--- config.mk ---
export PLATFORM = ihp-sg13g2
export DESIGN_NAME = adpll_loop_filter
export DESIGN_NICKNAME = d
export VERILOG_FILES = /design/src/rtl/adpll_loop_filter.sv
export SDC_FILE = /design/constraint.sdc
export NUM_CORES = 1
export LEC_CHECK = 0
export ABC_AREA = 1
export BUFFER_PORTS_ARGS = -buffer_cell sg13g2_buf_2
export CELL_PAD_IN_SITES_DETAIL_PLACEMENT = 1
export CELL_PAD_IN_SITES_GLOBAL_PLACEMENT = 1
export CORE_ASPECT_RATIO = 0.9
export CORE_MARGIN = 30
export CORE_UTILIZATION = 30
export CTS_CLUSTER_DIAMETER = 60
export DETAILED_ROUTE_END_ITERATION = 16
export GPL_TIMING_DRIVEN = 0
export PLACE_DENSITY = 0.55
export SYNTH_ARGS = -nofsm -noshare
export SYNTH_HDL_FRONTEND = slang
export SYNTH_SLANG_ARGS = --single-unit
--- constraint.sdc ---
create_clock -name fpga_clk_i -period 4.31 [get_ports fpga_clk_i]
set_input_delay 0.862 -clock fpga_clk_i [delete_from_list [all_inputs] [get_ports fpga_clk_i]]
set_output_delay 0.862 -clock fpga_clk_i [all_outputs]
set_load 0.01 [all_outputs]
--- src/rtl/adpll_loop_filter.sv ---
// adpll_loop_filter: PI loop filter between the delay-line phase detector and the DCO.
// Once per reference period it samples the synchronised error word, integrates it, and
// drives a clamped control word. Lock is flagged after a run of small-error updates.
//   fpga_clk_i    system clock
//   reset_n_i     asynchronous active-low reset
//   enable_i      synchronous loop enable; low clears the loop and aborts any update
//   reference_i   reference clock, asynchronous to fpga_clk_i
//   pd_error_i    signed phase error from the detector, asynchronous
//   dco_ctrl_o    registered DCO control word
//   ctrl_valid_o  one-cycle pulse marking a new dco_ctrl_o
//   lock_o        loop locked
module adpll_loop_filter #(
   parameter int unsigned PD_WIDTH     = 5,
   parameter int unsigned CTRL_WIDTH   = 10,
   parameter int unsigned ACC_WIDTH    = 16,
   parameter int unsigned KP_SHIFT     = 2,
   parameter int unsigned KI_SHIFT     = 0,
   parameter int unsigned NOMINAL_CTRL = 512,
   parameter int unsigned SAMPLE_DELAY = 4,
   parameter int unsigned LOCK_THRESH  = 1,
   parameter int unsigned LOCK_COUNT   = 8
) (
   input  logic                  fpga_clk_i,
   input  logic                  reset_n_i,
   input  logic                  enable_i,
   input  logic                  reference_i,
   input  logic [PD_WIDTH-1:0]   pd_error_i,
   output logic [CTRL_WIDTH-1:0] dco_ctrl_o,
   output logic                  ctrl_valid_o,
   output logic                  lock_o
);

   localparam int unsigned SUM_WIDTH = ACC_WIDTH + 2;
   localparam int unsigned CNT_WIDTH = (SAMPLE_DELAY > 1) ? $clog2(SAMPLE_DELAY) : 1;
   localparam int unsigned LCK_WIDTH = $clog2(LOCK_COUNT + 1);

   localparam logic signed [SUM_WIDTH-1:0] ACC_MAX  = {3'b000, {(ACC_WIDTH-1){1'b1}}};
   localparam logic signed [SUM_WIDTH-1:0] ACC_MIN  = {3'b111, {(ACC_WIDTH-1){1'b0}}};
   localparam logic signed [SUM_WIDTH-1:0] CTRL_MAX = SUM_WIDTH'((2 ** CTRL_WIDTH) - 1);
   localparam logic signed [SUM_WIDTH-1:0] NOM_EXT  = SUM_WIDTH'(NOMINAL_CTRL);
   localparam logic [CNT_WIDTH-1:0]        CNT_INIT = CNT_WIDTH'(SAMPLE_DELAY - 1);
   localparam logic [LCK_WIDTH-1:0]        LCK_MAX  = LCK_WIDTH'(LOCK_COUNT);
   localparam logic [PD_WIDTH:0]           THRESH   = (PD_WIDTH+1)'(LOCK_THRESH);

   typedef enum logic [1:0] {StIdle, StWait, StUpdate, StOutput} state_e;

   state_e state_q, state_d;

   // Synchronisers: reference through two flops plus an edge-detect flop, error word through
   // two stages. The detector guarantees the word is settled well before capture.
   logic                ref_s1_q, ref_s2_q, ref_s3_q;
   logic [PD_WIDTH-1:0] pd_s1_q, err_q;
   logic                ref_rise;

   logic [CNT_WIDTH-1:0]        cnt_q, cnt_d;
   logic signed [PD_WIDTH-1:0]  err_r_q, err_r_d;
   logic signed [ACC_WIDTH-1:0] integ_q, integ_d;
   logic signed [SUM_WIDTH-1:0] sum_q, sum_d;
   logic [CTRL_WIDTH-1:0]       dco_q, dco_d;
   logic                        valid_q, valid_d;
   logic                        lock_q, lock_d;
   logic [LCK_WIDTH-1:0]        lock_cnt_q, lock_cnt_d;

   logic signed [SUM_WIDTH-1:0] err_ext, integ_sum;
   logic signed [ACC_WIDTH-1:0] integ_new;
   logic signed [PD_WIDTH:0]    err_wide;
   logic [PD_WIDTH:0]           err_abs;
   logic                        in_lock;
   logic [LCK_WIDTH-1:0]        lock_cnt_inc;

   assign ref_rise = ref_s2_q & ~ref_s3_q;

   always_ff @(posedge fpga_clk_i or negedge reset_n_i) begin
      if (!reset_n_i) begin
         ref_s1_q <= 1'b0;
         ref_s2_q <= 1'b0;
         ref_s3_q <= 1'b0;
         pd_s1_q  <= '0;
         err_q    <= '0;
      end else begin
         ref_s1_q <= reference_i;
         ref_s2_q <= ref_s1_q;
         ref_s3_q <= ref_s2_q;
         pd_s1_q  <= pd_error_i;
         err_q    <= pd_s1_q;
      end
   end

   // State register
   always_ff @(posedge fpga_clk_i or negedge reset_n_i) begin
      if (!reset_n_i) begin
         state_q <= StIdle;
      end else begin
         state_q <= state_d;
      end
   end

   // Next-state logic; edges seen outside StIdle are dropped, not queued
   always_comb begin
      state_d = state_q;
      if (!enable_i) begin
         state_d = StIdle;
      end else begin
         unique case (state_q)
            StIdle:   if (ref_rise) state_d = StWait;
            StWait:   if (cnt_q == '0) state_d = StUpdate;
            StUpdate: state_d = StOutput;
            StOutput: state_d = StIdle;
            default:  state_d = StIdle;
         endcase
      end
   end

   // Arithmetic: error sign-extended before shifting; the wide sum absorbs the most
   // negative error and the saturated integrator without overflow.
   always_comb begin
      err_ext   = SUM_WIDTH'(err_r_q);
      integ_sum = SUM_WIDTH'(integ_q) + (err_ext <<< KI_SHIFT);
      if (integ_sum > ACC_MAX) begin
         integ_new = ACC_MAX[ACC_WIDTH-1:0];
      end else if (integ_sum < ACC_MIN) begin
         integ_new = ACC_MIN[ACC_WIDTH-1:0];
      end else begin
         integ_new = integ_sum[ACC_WIDTH-1:0];
      end
      err_wide     = (PD_WIDTH+1)'(err_r_q);
      err_abs      = (err_wide < 0) ? -err_wide : err_wide;
      in_lock      = (err_abs <= THRESH);
      lock_cnt_inc = (lock_cnt_q == LCK_MAX) ? lock_cnt_q : lock_cnt_q + 1'b1;
   end

   // Datapath / output logic
   always_comb begin
      cnt_d      = cnt_q;
      err_r_d    = err_r_q;
      integ_d    = integ_q;
      sum_d      = sum_q;
      dco_d      = dco_q;
      valid_d    = 1'b0;
      lock_d     = lock_q;
      lock_cnt_d = lock_cnt_q;
      if (!enable_i) begin
         integ_d    = '0;
         lock_cnt_d = '0;
         lock_d     = 1'b0;
         dco_d      = NOMINAL_CTRL[CTRL_WIDTH-1:0];
      end else begin
         unique case (state_q)
            StIdle: begin
               if (ref_rise) cnt_d = CNT_INIT;
            end
            StWait: begin
               if (cnt_q == '0) begin
                  err_r_d = err_q;
               end else begin
                  cnt_d = cnt_q - 1'b1;
               end
            end
            StUpdate: begin
               integ_d = integ_new;
               sum_d   = NOM_EXT + (err_ext <<< KP_SHIFT) + SUM_WIDTH'(integ_new);
            end
            StOutput: begin
               if (sum_q < 0) begin
                  dco_d = '0;
               end else if (sum_q > CTRL_MAX) begin
                  dco_d = '1;
               end else begin
                  dco_d = sum_q[CTRL_WIDTH-1:0];
               end
               valid_d = 1'b1;
               if (in_lock) begin
                  lock_cnt_d = lock_cnt_inc;
                  lock_d     = (lock_cnt_inc == LCK_MAX);
               end else begin
                  lock_cnt_d = '0;
                  lock_d     = 1'b0;
               end
            end
            default: ;
         endcase
      end
   end

   always_ff @(posedge fpga_clk_i or negedge reset_n_i) begin
      if (!reset_n_i) begin
         cnt_q      <= '0;
         err_r_q    <= '0;
         integ_q    <= '0;
         sum_q      <= '0;
         dco_q      <= NOMINAL_CTRL[CTRL_WIDTH-1:0];
         valid_q    <= 1'b0;
         lock_q     <= 1'b0;
         lock_cnt_q <= '0;
      end else begin
         cnt_q      <= cnt_d;
         err_r_q    <= err_r_d;
         integ_q    <= integ_d;
         sum_q      <= sum_d;
         dco_q      <= dco_d;
         valid_q    <= valid_d;
         lock_q     <= lock_d;
         lock_cnt_q <= lock_cnt_d;
      end
   end

   assign dco_ctrl_o   = dco_q;
   assign ctrl_valid_o = valid_q;
   assign lock_o       = lock_q;

endmodule

==> metrics.md, run 1 <==
| Metric | Value |
|---|---|
| Status | `finished, violations left` |
| Failing checks | `fanout limit` |
| Post-cts repair resize count | `0` |
| Post-DRT Antenna Nets | `0` |
| Buffers added on ports | `19` |
| Dominant synthesized flop cell | `dfrbpq_1` |
| Synth warn | `1` |
| Hold Crit Endpoint | `ref_s2_q` |
| Fin crit period | `3.68 ns` |
| Placed cell count | `552` |
| Largest stage delay, worst path | `0.25 ns` |
| CTS tree | `built` |
| RSZ-0062 raised after global routing | `no` |
| Syn nets | `512` |
| Worst Path Arrival | `3.86 ns` |
| Root Buffer | `buf_8` |
| Top cells by count, synth | `92 x nand2_1, 71 x dfrbpq_1, 70 x o21ai_1` |
| Clock Tree Buf Depth | `2` |
| Worst Path Max Fanout | `8` |
| Post-route DRC | `0` |
| Num CTS Buffers | `17` |
| Reg2reg start | `err_r_q[4]` |
| # fillers | `1771` |
| GRT Metal2 Usage | `0.104` |
| Yosys top cell area share | `0.475` |
| Global-route wire length before repair | `24100 µm` |
| GP Congestion | `0.482` |
| Reg-to-reg endpoint | `sum_q[16]` |
| Rel. slew slack | `0.894` |
| CP required | `4.49 ns` |
| Grt total ovfl | `0` |
| Initial Util | `0.303` |
| HP Class | `reg -> reg` |
| Max Fclk | `271 MHz` |
| Worst setup SP type | `flop` |
| Cts hold-fix bufs | `0` |
| CP endpoint kind | `flop` |
| Vias in the first global route | `3839` |
| Max-fanout violation count | `1` |
| # Taps | `0` |
| Die area | `46800 µm²` |
| Final hold slack | `0.190 ns` |
| Layout cell share with drive strength beyond 1 | `0.121` |
| Via count | `3398` |
| Hold Startpoint | `ref_s1_q` |
| Top-level I/O count | `21` |
| Period utilization | `0.855` |
| Die Width | `225 µm` |
| Synth area leader | `dfrbpq_1` |
| Row count | `39` |
| Nets | `580` |
| GRT Metal3 Usage | `0.0787` |
| Fin cells | `578` |
| Area of the multi-input gates | `3310 µm²` |
| Worst-margin pin slew | `0.267 ns` |
| Hpwl dp | `11900 µm` |
| Largest net degree at the start of global routing | `17` |
| Post-Syn Area | `7320 µm²` |
| Clock latency on the worst-skew pair | `0.31 ns` |
| Seq/Total Area, Yosys | `0.475` |
| Main area contributors after synthesis | `dfrbpq_1 47%, nand2_1 9.1%, o21ai_1 8.7%` |
| CP dominant cell by count | `nand2_2` |
| Most common cell in the synthesized netlist | `nand2_1` |
| H-tree depth | `4` |
| Max Transition Viols Final | `0` |
| Final hold vios | `0` |
| Final setup viols | `0` |
| Ant diodes | `0` |
| Initial antenna violation count | `0` |
| Routed WL per cell | `26.0 µm` |
| Wirelength, routed | `15000 µm` |
| FF+latch count, synth | `71` |
| Total track usage | `0.0450` |
| Worst-case clock skew | `0.0193 ns` |
| Critical path class | `reg -> reg` |
| R2R Setup Slk | `0.63 ns` |
| DR iter-0 viols | `139` |
| Chip height | `208 µm` |
| GRT Metal4 Usage | `0` |
| Syn_area_per_cell | `14.6 µm²` |
| Cells after Synth | `503` |
| Core ar. | `24200 µm²` |
| Cell count of the worst hold path | `0` |
| Total iterations of the first detailed-routing run | `4` |
| Sink Count | `71` |
| Storage element area | `3480 µm²` |
| Area Growth Syn to Fin | `16.2%` |
| Worst path slowest cell | `a21oi_1` |
| Clock transition at path regs | `0.03 ns` |
| Fin Setup TNS | `0 ns` |
| Max-Cap Viols | `0` |
| Gr busiest metal | `Metal2` |
| Vias/cell | `5.88` |
| Postcts setup bufs | `0` |
| Post-synth cell types | `27` |
| R2R cell count | `39` |
[final cells by class]
class	instances	share of cell area
Clock buffer	17	0.0880
Buffer	20	0.0239
Multi-Input combinational cell	355	0.389
Sequential cell	71	0.409
Clock inverter	9	0.00576
Timing Repair Buffer	49	0.0458
Inverter	57	0.0384
[worst max-delay path, delay by kind of cell, from the launching register on]
| family | cells | cell delay [ns] |
|---|---|---|
| and+or+nand+nor | 31 | 2.09 |
| buffers and inverters | 4 | 0.59 |
| AOI/OAI and AO/OA | 3 | 0.49 |
| xor gates and xnor gates | 1 | 0.22 |
| DFF | 1 | 0.19 |
[routing by layer]
layer	wire length [µm]	part of all wire
Metal5	0	0
Metal4	26	0.0017
Metal3	7250	0.48
Metal2	7770	0.52
[sequential cells by signal, summed over array words and instances (netlist names), 2 cells and up]
register and cells:
cnt_q 2, dco_ctrl_o 10, err_q 5, err_r_q 5, integ_q 16, lock_cnt_q 4, pd_s1_q 5, state_q 2
sum_q 17
[worst max-delay path by stage]
stage / startpoint / endpoint / slack (ns) / cells past startpoint
after floorplan: err_r_q[0] / sum_q[16] / 1.50 / 41
after global placement: err_r_q[0] / sum_q[16] / 1.07 / 41
after detailed placement: err_r_q[4] / sum_q[16] / 0.62 / 39
after CTS: err_r_q[4] / sum_q[16] / 0.59 / 39
after global routing: err_r_q[4] / sum_q[16] / 0.16 / 39
final: err_r_q[4] / sum_q[16] / 0.63 / 39
[layout by cell type, fill, tap and decap left out, drive strengths merged, types with 4 or more instances in the layout]
master,count
nand2,116
buf,86
dfrbpq,71
o21ai,70
inv,66
a21oi,35
nor2,33
nand3,31
xnor2,21
xor2,18
nand2b,8
nor3,4
nor2b,4
[per-stage QoR]
stage	setup slack [ns]	utilization	cell area [µm²]
2_1_floorplan	1.50	-	7320
3_3_place_gp	1.07	0.310	7500
3_5_place_dp	0.618	0.319	7710
4_1_cts	0.590	0.352	8510
5_1_grt	0.158	0.352	8510
6_report	0.626	0.352	8510
[kinds of logic (layout without fill, tap and decap cells)]
| logic type | count (synthesis) | after routing | synth area share |
|---|---|---|---|
| and+or+nand+nor | 206 | 206 | 0.234 |
| AOI/OAI and AO/OA | 107 | 107 | 0.134 |
| buffers and inverters | 77 | 152 | 0.0723 |
| DFF | 71 | 71 | 0.475 |
| xor gates and xnor gates | 39 | 39 | 0.0773 |
| muxes | 3 | 3 | 0.00743 |
Power of run 1 is not shown: default switching activity piles up to over one toggle a cycle in this logic, so the estimate is an artifact.
==> run 2: changes to the inputs <==
- REMOVE_ABC_BUFFERS: default -> 1
==> run 2 against run 1 <==
  * The run still ends with fanout limit unresolved
  * Non-clock buffer count decreased by 12
  * First-iteration DRC count decreased by 13%
  * Largest cell class unchanged
  * Sequential cell count unchanged
  * Die area unchanged
  * Register-to-register slack got worse by 0.13 ns
  * Count of clock-buffer cells in the layout unchanged
==> metrics.md, run 2 (synthesized netlist as in run 1, its figures left out) <==
| Metric | Value |
|---|---|
| # Taps | `0` |
| Metal2 wire length | `7880 µm` |
| Vias/cell | `5.86` |
| Worst Path Max Fanout | `8` |
| RSZ-0062 raised after global routing | `no` |
| Die area | `46800 µm²` |
| Wirelength, routed | `15200 µm` |
| CTS tree | `built` |
| Post-DRT Antenna Nets | `0` |
| GP Congestion | `0.484` |
| Via count | `3314` |
| CP dominant cell by count | `nand2_2` |
| Ant diodes | `0` |
| Clock transition at path regs | `0.03 ns` |
| Area Growth Syn to Fin | `14.3%` |
| Period utilization | `0.884` |
| Clock Tree Buf Depth | `2` |
| Largest net degree at the start of global routing | `17` |
| Buffers added on ports | `20` |
| DR iter-0 viols | `121` |
| Routed WL per cell | `26.8 µm` |
| Total track usage | `0.0454` |
| Final hold slack | `0.189 ns` |
| Hpwl dp | `11800 µm` |
| Failing checks | `fanout limit` |
| Metal4 wire length | `76 µm` |
| Top-level I/O count | `21` |
| Max Fclk | `262 MHz` |
| Final setup viols | `0` |
| Die Width | `225 µm` |
| H-tree depth | `4` |
| Postcts setup bufs | `0` |
| Worst setup SP type | `flop` |
| Row count | `39` |
| Initial Util | `0.303` |
| Initial antenna violation count | `0` |
| Core ar. | `24200 µm²` |
| Most common cell after layout, fill and taps aside | `nand2_1` |
| GRT Metal3 Usage | `0.0798` |
| Max-Cap Viols | `0` |
| Worst-margin pin slew | `0.374 ns` |
| Worst path slowest cell | `dfrbpq_1` |
| Fin crit period | `3.81 ns` |
| Clock latency on the worst-skew pair | `0.30 ns` |
| Max Transition Viols Final | `0` |
| Sink Count | `71` |
| Critical path class | `reg -> reg` |
| # fillers | `1764` |
| CP required | `4.49 ns` |
| Worst Path Arrival | `3.99 ns` |
| Commonest cells after routing, fill and taps aside | `92 x nand2_1, 71 x dfrbpq_1, 70 x o21ai_1, 63 x inv_1, 36 x buf_1` |
| Root Buffer | `buf_8` |
| Top delay family on crit path | `simple AND/OR/NAND/NOR gates` |
| Chip height | `208 µm` |
| Gr busiest metal | `Metal2` |
| Worst-case clock skew | `0.0149 ns` |
| Global-route wire length before repair | `23800 µm` |
| Largest Register | `sum_q` |
| Nets | `568` |
| Final hold vios | `0` |
| Max-fanout violation count | `1` |
| Cts hold-fix bufs | `0` |
| Num CTS Buffers | `17` |
| WP buf/inv | `6` |
| Total iterations of the first detailed-routing run | `4` |
| Post-route DRC | `0` |
| Layout cell share with drive strength beyond 1 | `0.118` |
| Status | `finished, violations left` |
| Max reg flops | `17` |
| GRT Metal4 Usage | `0` |
| Rel. slew slack | `0.851` |
| Metal3 wire len | `7220 µm` |
| Largest stage delay, worst path | `0.19 ns` |
| Vias in the first global route | `3699` |
| Fin Setup TNS | `0 ns` |
| Grt total ovfl | `0` |
| Post-cts repair resize count | `0` |
| CP endpoint kind | `flop` |
| R2R Setup Slk | `0.50 ns` |
| GRT Metal2 Usage | `0.105` |
| HP Class | `reg -> reg` |
[run 2: metrics by stage]
step	std cells	utilization	area (µm²)	worst slack [ns]
2_1_floorplan	483	-	7120	0.943
3_3_place_gp	503	0.302	7300	-0.0718
3_5_place_dp	540	0.313	7570	0.371
4_1_cts	566	0.346	8370	0.359
5_1_grt	566	0.346	8370	0.0809
6_report	566	0.346	8370	0.498
[run 2: cell type report]
type | instances | area [µm²] | area share
repair buffers | 57 | 452 | 0.0540
flip-flops and latches | 71 | 3480 | 0.416
clock inverters | 9 | 49.0 | 0.00585
clock buffers | 17 | 749 | 0.0895
inverters | 57 | 327 | 0.0390
multi-input cells | 355 | 3310 | 0.396
[run 2: worst paths after layout]
check                      startpoint         end  cells past startpoint
min in group asynchronous   reset_n_i   sum_q[14]                      2
max in group asynchronous   reset_n_i  state_q[0]                      5
min                        pd_s1_q[1]    err_q[1]                      0
max                        err_r_q[4]   sum_q[16]                     42
max reg2reg                err_r_q[4]   sum_q[16]                     42
min reg2reg                pd_s1_q[1]    err_q[1]                      0
[run 2: metal layers]
metal / up-vias / share of wire
Metal1: 1801 / -
Metal2: 1505 / 0.52
Metal3: 8 / 0.48
Metal4: 0 / 0.0050
Metal5: - / 0
Power of run 2 is left out for the same reason.
==> run 3: changes to the inputs <==
- ABC_AREA: 1 -> 0
==> run 3 against run 2 <==
  * Non-clock buffer count grew 22
  * Die area up 13%
  * Final area is 15% higher
  * Sequential cell count did not move
  * Synthesized cell count up 19%
  * Critical endpoint is now sum_q[7]
  * Critical path type unchanged
  * The flow still finishes with violations (fanout limit)
  * Worst setup slack improved by 0.73 ns
==> metrics.md, run 3 <==
| Metric | Value |
|---|---|
| Yosys top cell area share | `0.401` |
| Post-DRT Antenna Nets | `0` |
| Row count | `42` |
| Reg2reg start | `err_r_q[4]` |
| Top cells by count, synth | `76 x o21ai_1, 73 x nand2_1, 71 x dfrbpq_1` |
| CP required | `4.49 ns` |
| Failing checks | `fanout limit` |
| Fin crit period | `3.08 ns` |
| Post-Syn Area | `8680 µm²` |
| Root Buffer | `buf_8` |
| Hold Crit Endpoint | `err_q[0]` |
| Hold Startpoint | `pd_s1_q[0]` |
| Global-route wire length before repair | `31800 µm` |
| Vias/cell | `6.73` |
| # Taps | `0` |
| Status | `finished, violations left` |
| H-tree depth | `4` |
| CP endpoint kind | `flop` |
| DR iter-0 viols | `143` |
| Max Fclk | `324 MHz` |
| Wirelength, routed | `20200 µm` |
| Placed cell area | `8820 µm²` |
| RSZ-0062 raised after global routing | `no` |
| Max-Cap Viols | `0` |
| Synth area leader | `dfrbpq_1` |
| Initial Util | `0.305` |
| Largest net degree at the start of global routing | `17` |
| HP Class | `reg -> reg` |
| Hpwl dp | `15800 µm` |
| Worst Path Max Fanout | `8` |
| Fin Setup TNS | `0 ns` |
| Worst-margin pin slew | `0.441 ns` |
| CP dominant cell by count | `buf_1` |
| Syn_area_per_cell | `14.5 µm²` |
| Metal3 wire len | `9830 µm` |
| Die area | `53000 µm²` |
| Postcts setup bufs | `0` |
| Cells after Synth | `600` |
| Total track usage | `0.0524` |
| Commonest cells after routing, fill and taps aside | `76 x o21ai_1, 73 x nand2_1, 71 x dfrbpq_1, 59 x buf_1, 42 x nor2_1` |
| Max-fanout violation count | `1` |
| Post-cts repair resize count | `0` |
| Num CTS Buffers | `17` |
| Post-synth cell types | `37` |
| Largest stage delay, worst path | `0.28 ns` |
| Routed WL per cell | `30.8 µm` |
| Grt total ovfl | `0` |
| Peak supply drop | `0.00467 V` |
| Worst Path Arrival | `3.27 ns` |
| Cell count of the worst hold path | `0` |
| Metal4 wire length | `439 µm` |
| Rel. slew slack | `0.824` |
| Final core occ | `0.338` |
| Clock Tree Buf Depth | `2` |
| CTS tree | `built` |
| Final Instance Area | `9620 µm²` |
| Ant diodes | `0` |
| R2R cell count | `17` |
| Layout cell share with drive strength beyond 1 | `0.0672` |
| Area Growth Syn to Fin | `10.8%` |
| Clock transition at path regs | `0.03 ns` |
| Total iterations of the first detailed-routing run | `4` |
| Seq/Total Area, Yosys | `0.401` |
| Buffers added on ports | `20` |
| Period utilization | `0.715` |
| Total chip power | `2.82 mW` |
| Dominant synthesized flop cell | `dfrbpq_1` |
| Worst-case clock skew | `0.00787 ns` |
| Top-level I/O count | `21` |
| Worst path slowest cell | `nor3_1` |
| Critical path class | `reg -> reg` |
| Leakage | `1160 nW` |
| Worst setup SP type | `flop` |
| Reg-to-reg endpoint | `sum_q[7]` |
| Synth warn | `1` |
| Initial antenna violation count | `0` |
| Metal2 wire length | `9910 µm` |
| Vias in the first global route | `4760` |
| Most common cell in the synthesized netlist | `o21ai_1` |
| Via count | `4411` |
| Clock latency on the worst-skew pair | `0.30 ns` |
| Final hold slack | `0.192 ns` |
| FF+latch count, synth | `71` |
| Chip height | `221 µm` |
| Nets | `657` |
| Largest Register | `sum_q` |
| Most common cell after layout, fill and taps aside | `o21ai_1` |
| Post-route DRC | `0` |
| Main area contributors after synthesis | `dfrbpq_1 40%, o21ai_1 7.9%, nand2_1 6.1%` |
| Top delay family on crit path | `buffers and inverters` |
| Cts hold-fix bufs | `0` |
| WP buf/inv | `7` |
| Core ar. | `28400 µm²` |
| GP Congestion | `0.481` |
| R2R Setup Slk | `1.23 ns` |
| Die Width | `239 µm` |
| Sink Count | `71` |
| CP cell instances | `buf_1 > buf_1 > inv_1 > buf_1 > nand4_1 > nor3_1 > o21ai_1 > buf_1 > buf_1 > a22oi_1 > a21o_1 > nand3_1 > nand4_1 > buf_1 > mux2_1 > a221oi_1 > mux2_1` |
| Cell Pwr Density | `293 nW/µm²` |
| Max Transition Viols Final | `0` |
| Final setup viols | `0` |
| Final hold vios | `0` |
| Max reg flops | `17` |
[run 3: worst max path at each step]
stage,from,depth (start not counted),end
floorplan,err_r_q[4],10,sum_q[7]
global placement,err_r_q[4],10,sum_q[7]
detailed placement,err_r_q[4],17,sum_q[7]
CTS,err_r_q[4],17,sum_q[7]
global route,err_r_q[4],17,sum_q[8]
finish,err_r_q[4],17,sum_q[7]
[run 3: cells by family after synthesis]
family,count (synthesis),synth area share
AOI/OAI and AO/OA,160,0.187
xor gates and xnor gates,34,0.0569
buffers and inverters,78,0.0719
DFF,71,0.401
muxes,19,0.0399
and+or+nand+nor,238,0.243
[run 3: per-layer routing]
layer / vias up / part of all wire / global-route usage
Metal3: 52 / 0.49 / 0.0911
Metal4: 0 / 0.022 / 0
Metal5: - / 0 / 0
Metal2: 2111 / 0.49 / 0.122
Metal1: 2248 / - / -
[run 3: stage by stage]
step / worst slack [ns] / instances
3_3_place_gp: 0.250 / 570
6_report: 1.23 / 655
3_5_place_dp: 1.21 / 629
2_1_floorplan: 1.47 / 550
5_1_grt: 0.830 / 655
4_1_cts: 1.20 / 655
[run 3: area by class of cell]
cell class                 count  area, µm²
sequential                    71       3480
inverter                      28        152
clock buffer                  17        749
fill                        2086      18800
clock inverter                 9       49.0
multi-input combinational    451       4580
timing repair buffer          79        610
[run 3: worst register-to-register path, stage by stage (launching register included)]
cell      delay (ns)
dfrbpq_1        0.19
buf_1           0.11
buf_1           0.18
inv_1           0.15
buf_1           0.21
nand4_1         0.21
nor3_1          0.28
o21ai_1         0.09
buf_1           0.17
buf_1           0.20
a22oi_1         0.11
a21o_1          0.13
nand3_1         0.12
nand4_1         0.11
buf_1           0.20
mux2_1          0.20
a221oi_1        0.18
mux2_1          0.13
[run 3: where the power goes]
part | switching (mW) | internal [mW] | total [mW]
clock | 0.247 | 0.561 | 0.809
combinational | 0.566 | 0.359 | 0.925
sequential | 0.0487 | 1.04 | 1.09
total | 0.862 | 1.96 | 2.82
Note: power is estimated with default switching activity, not from simulation.
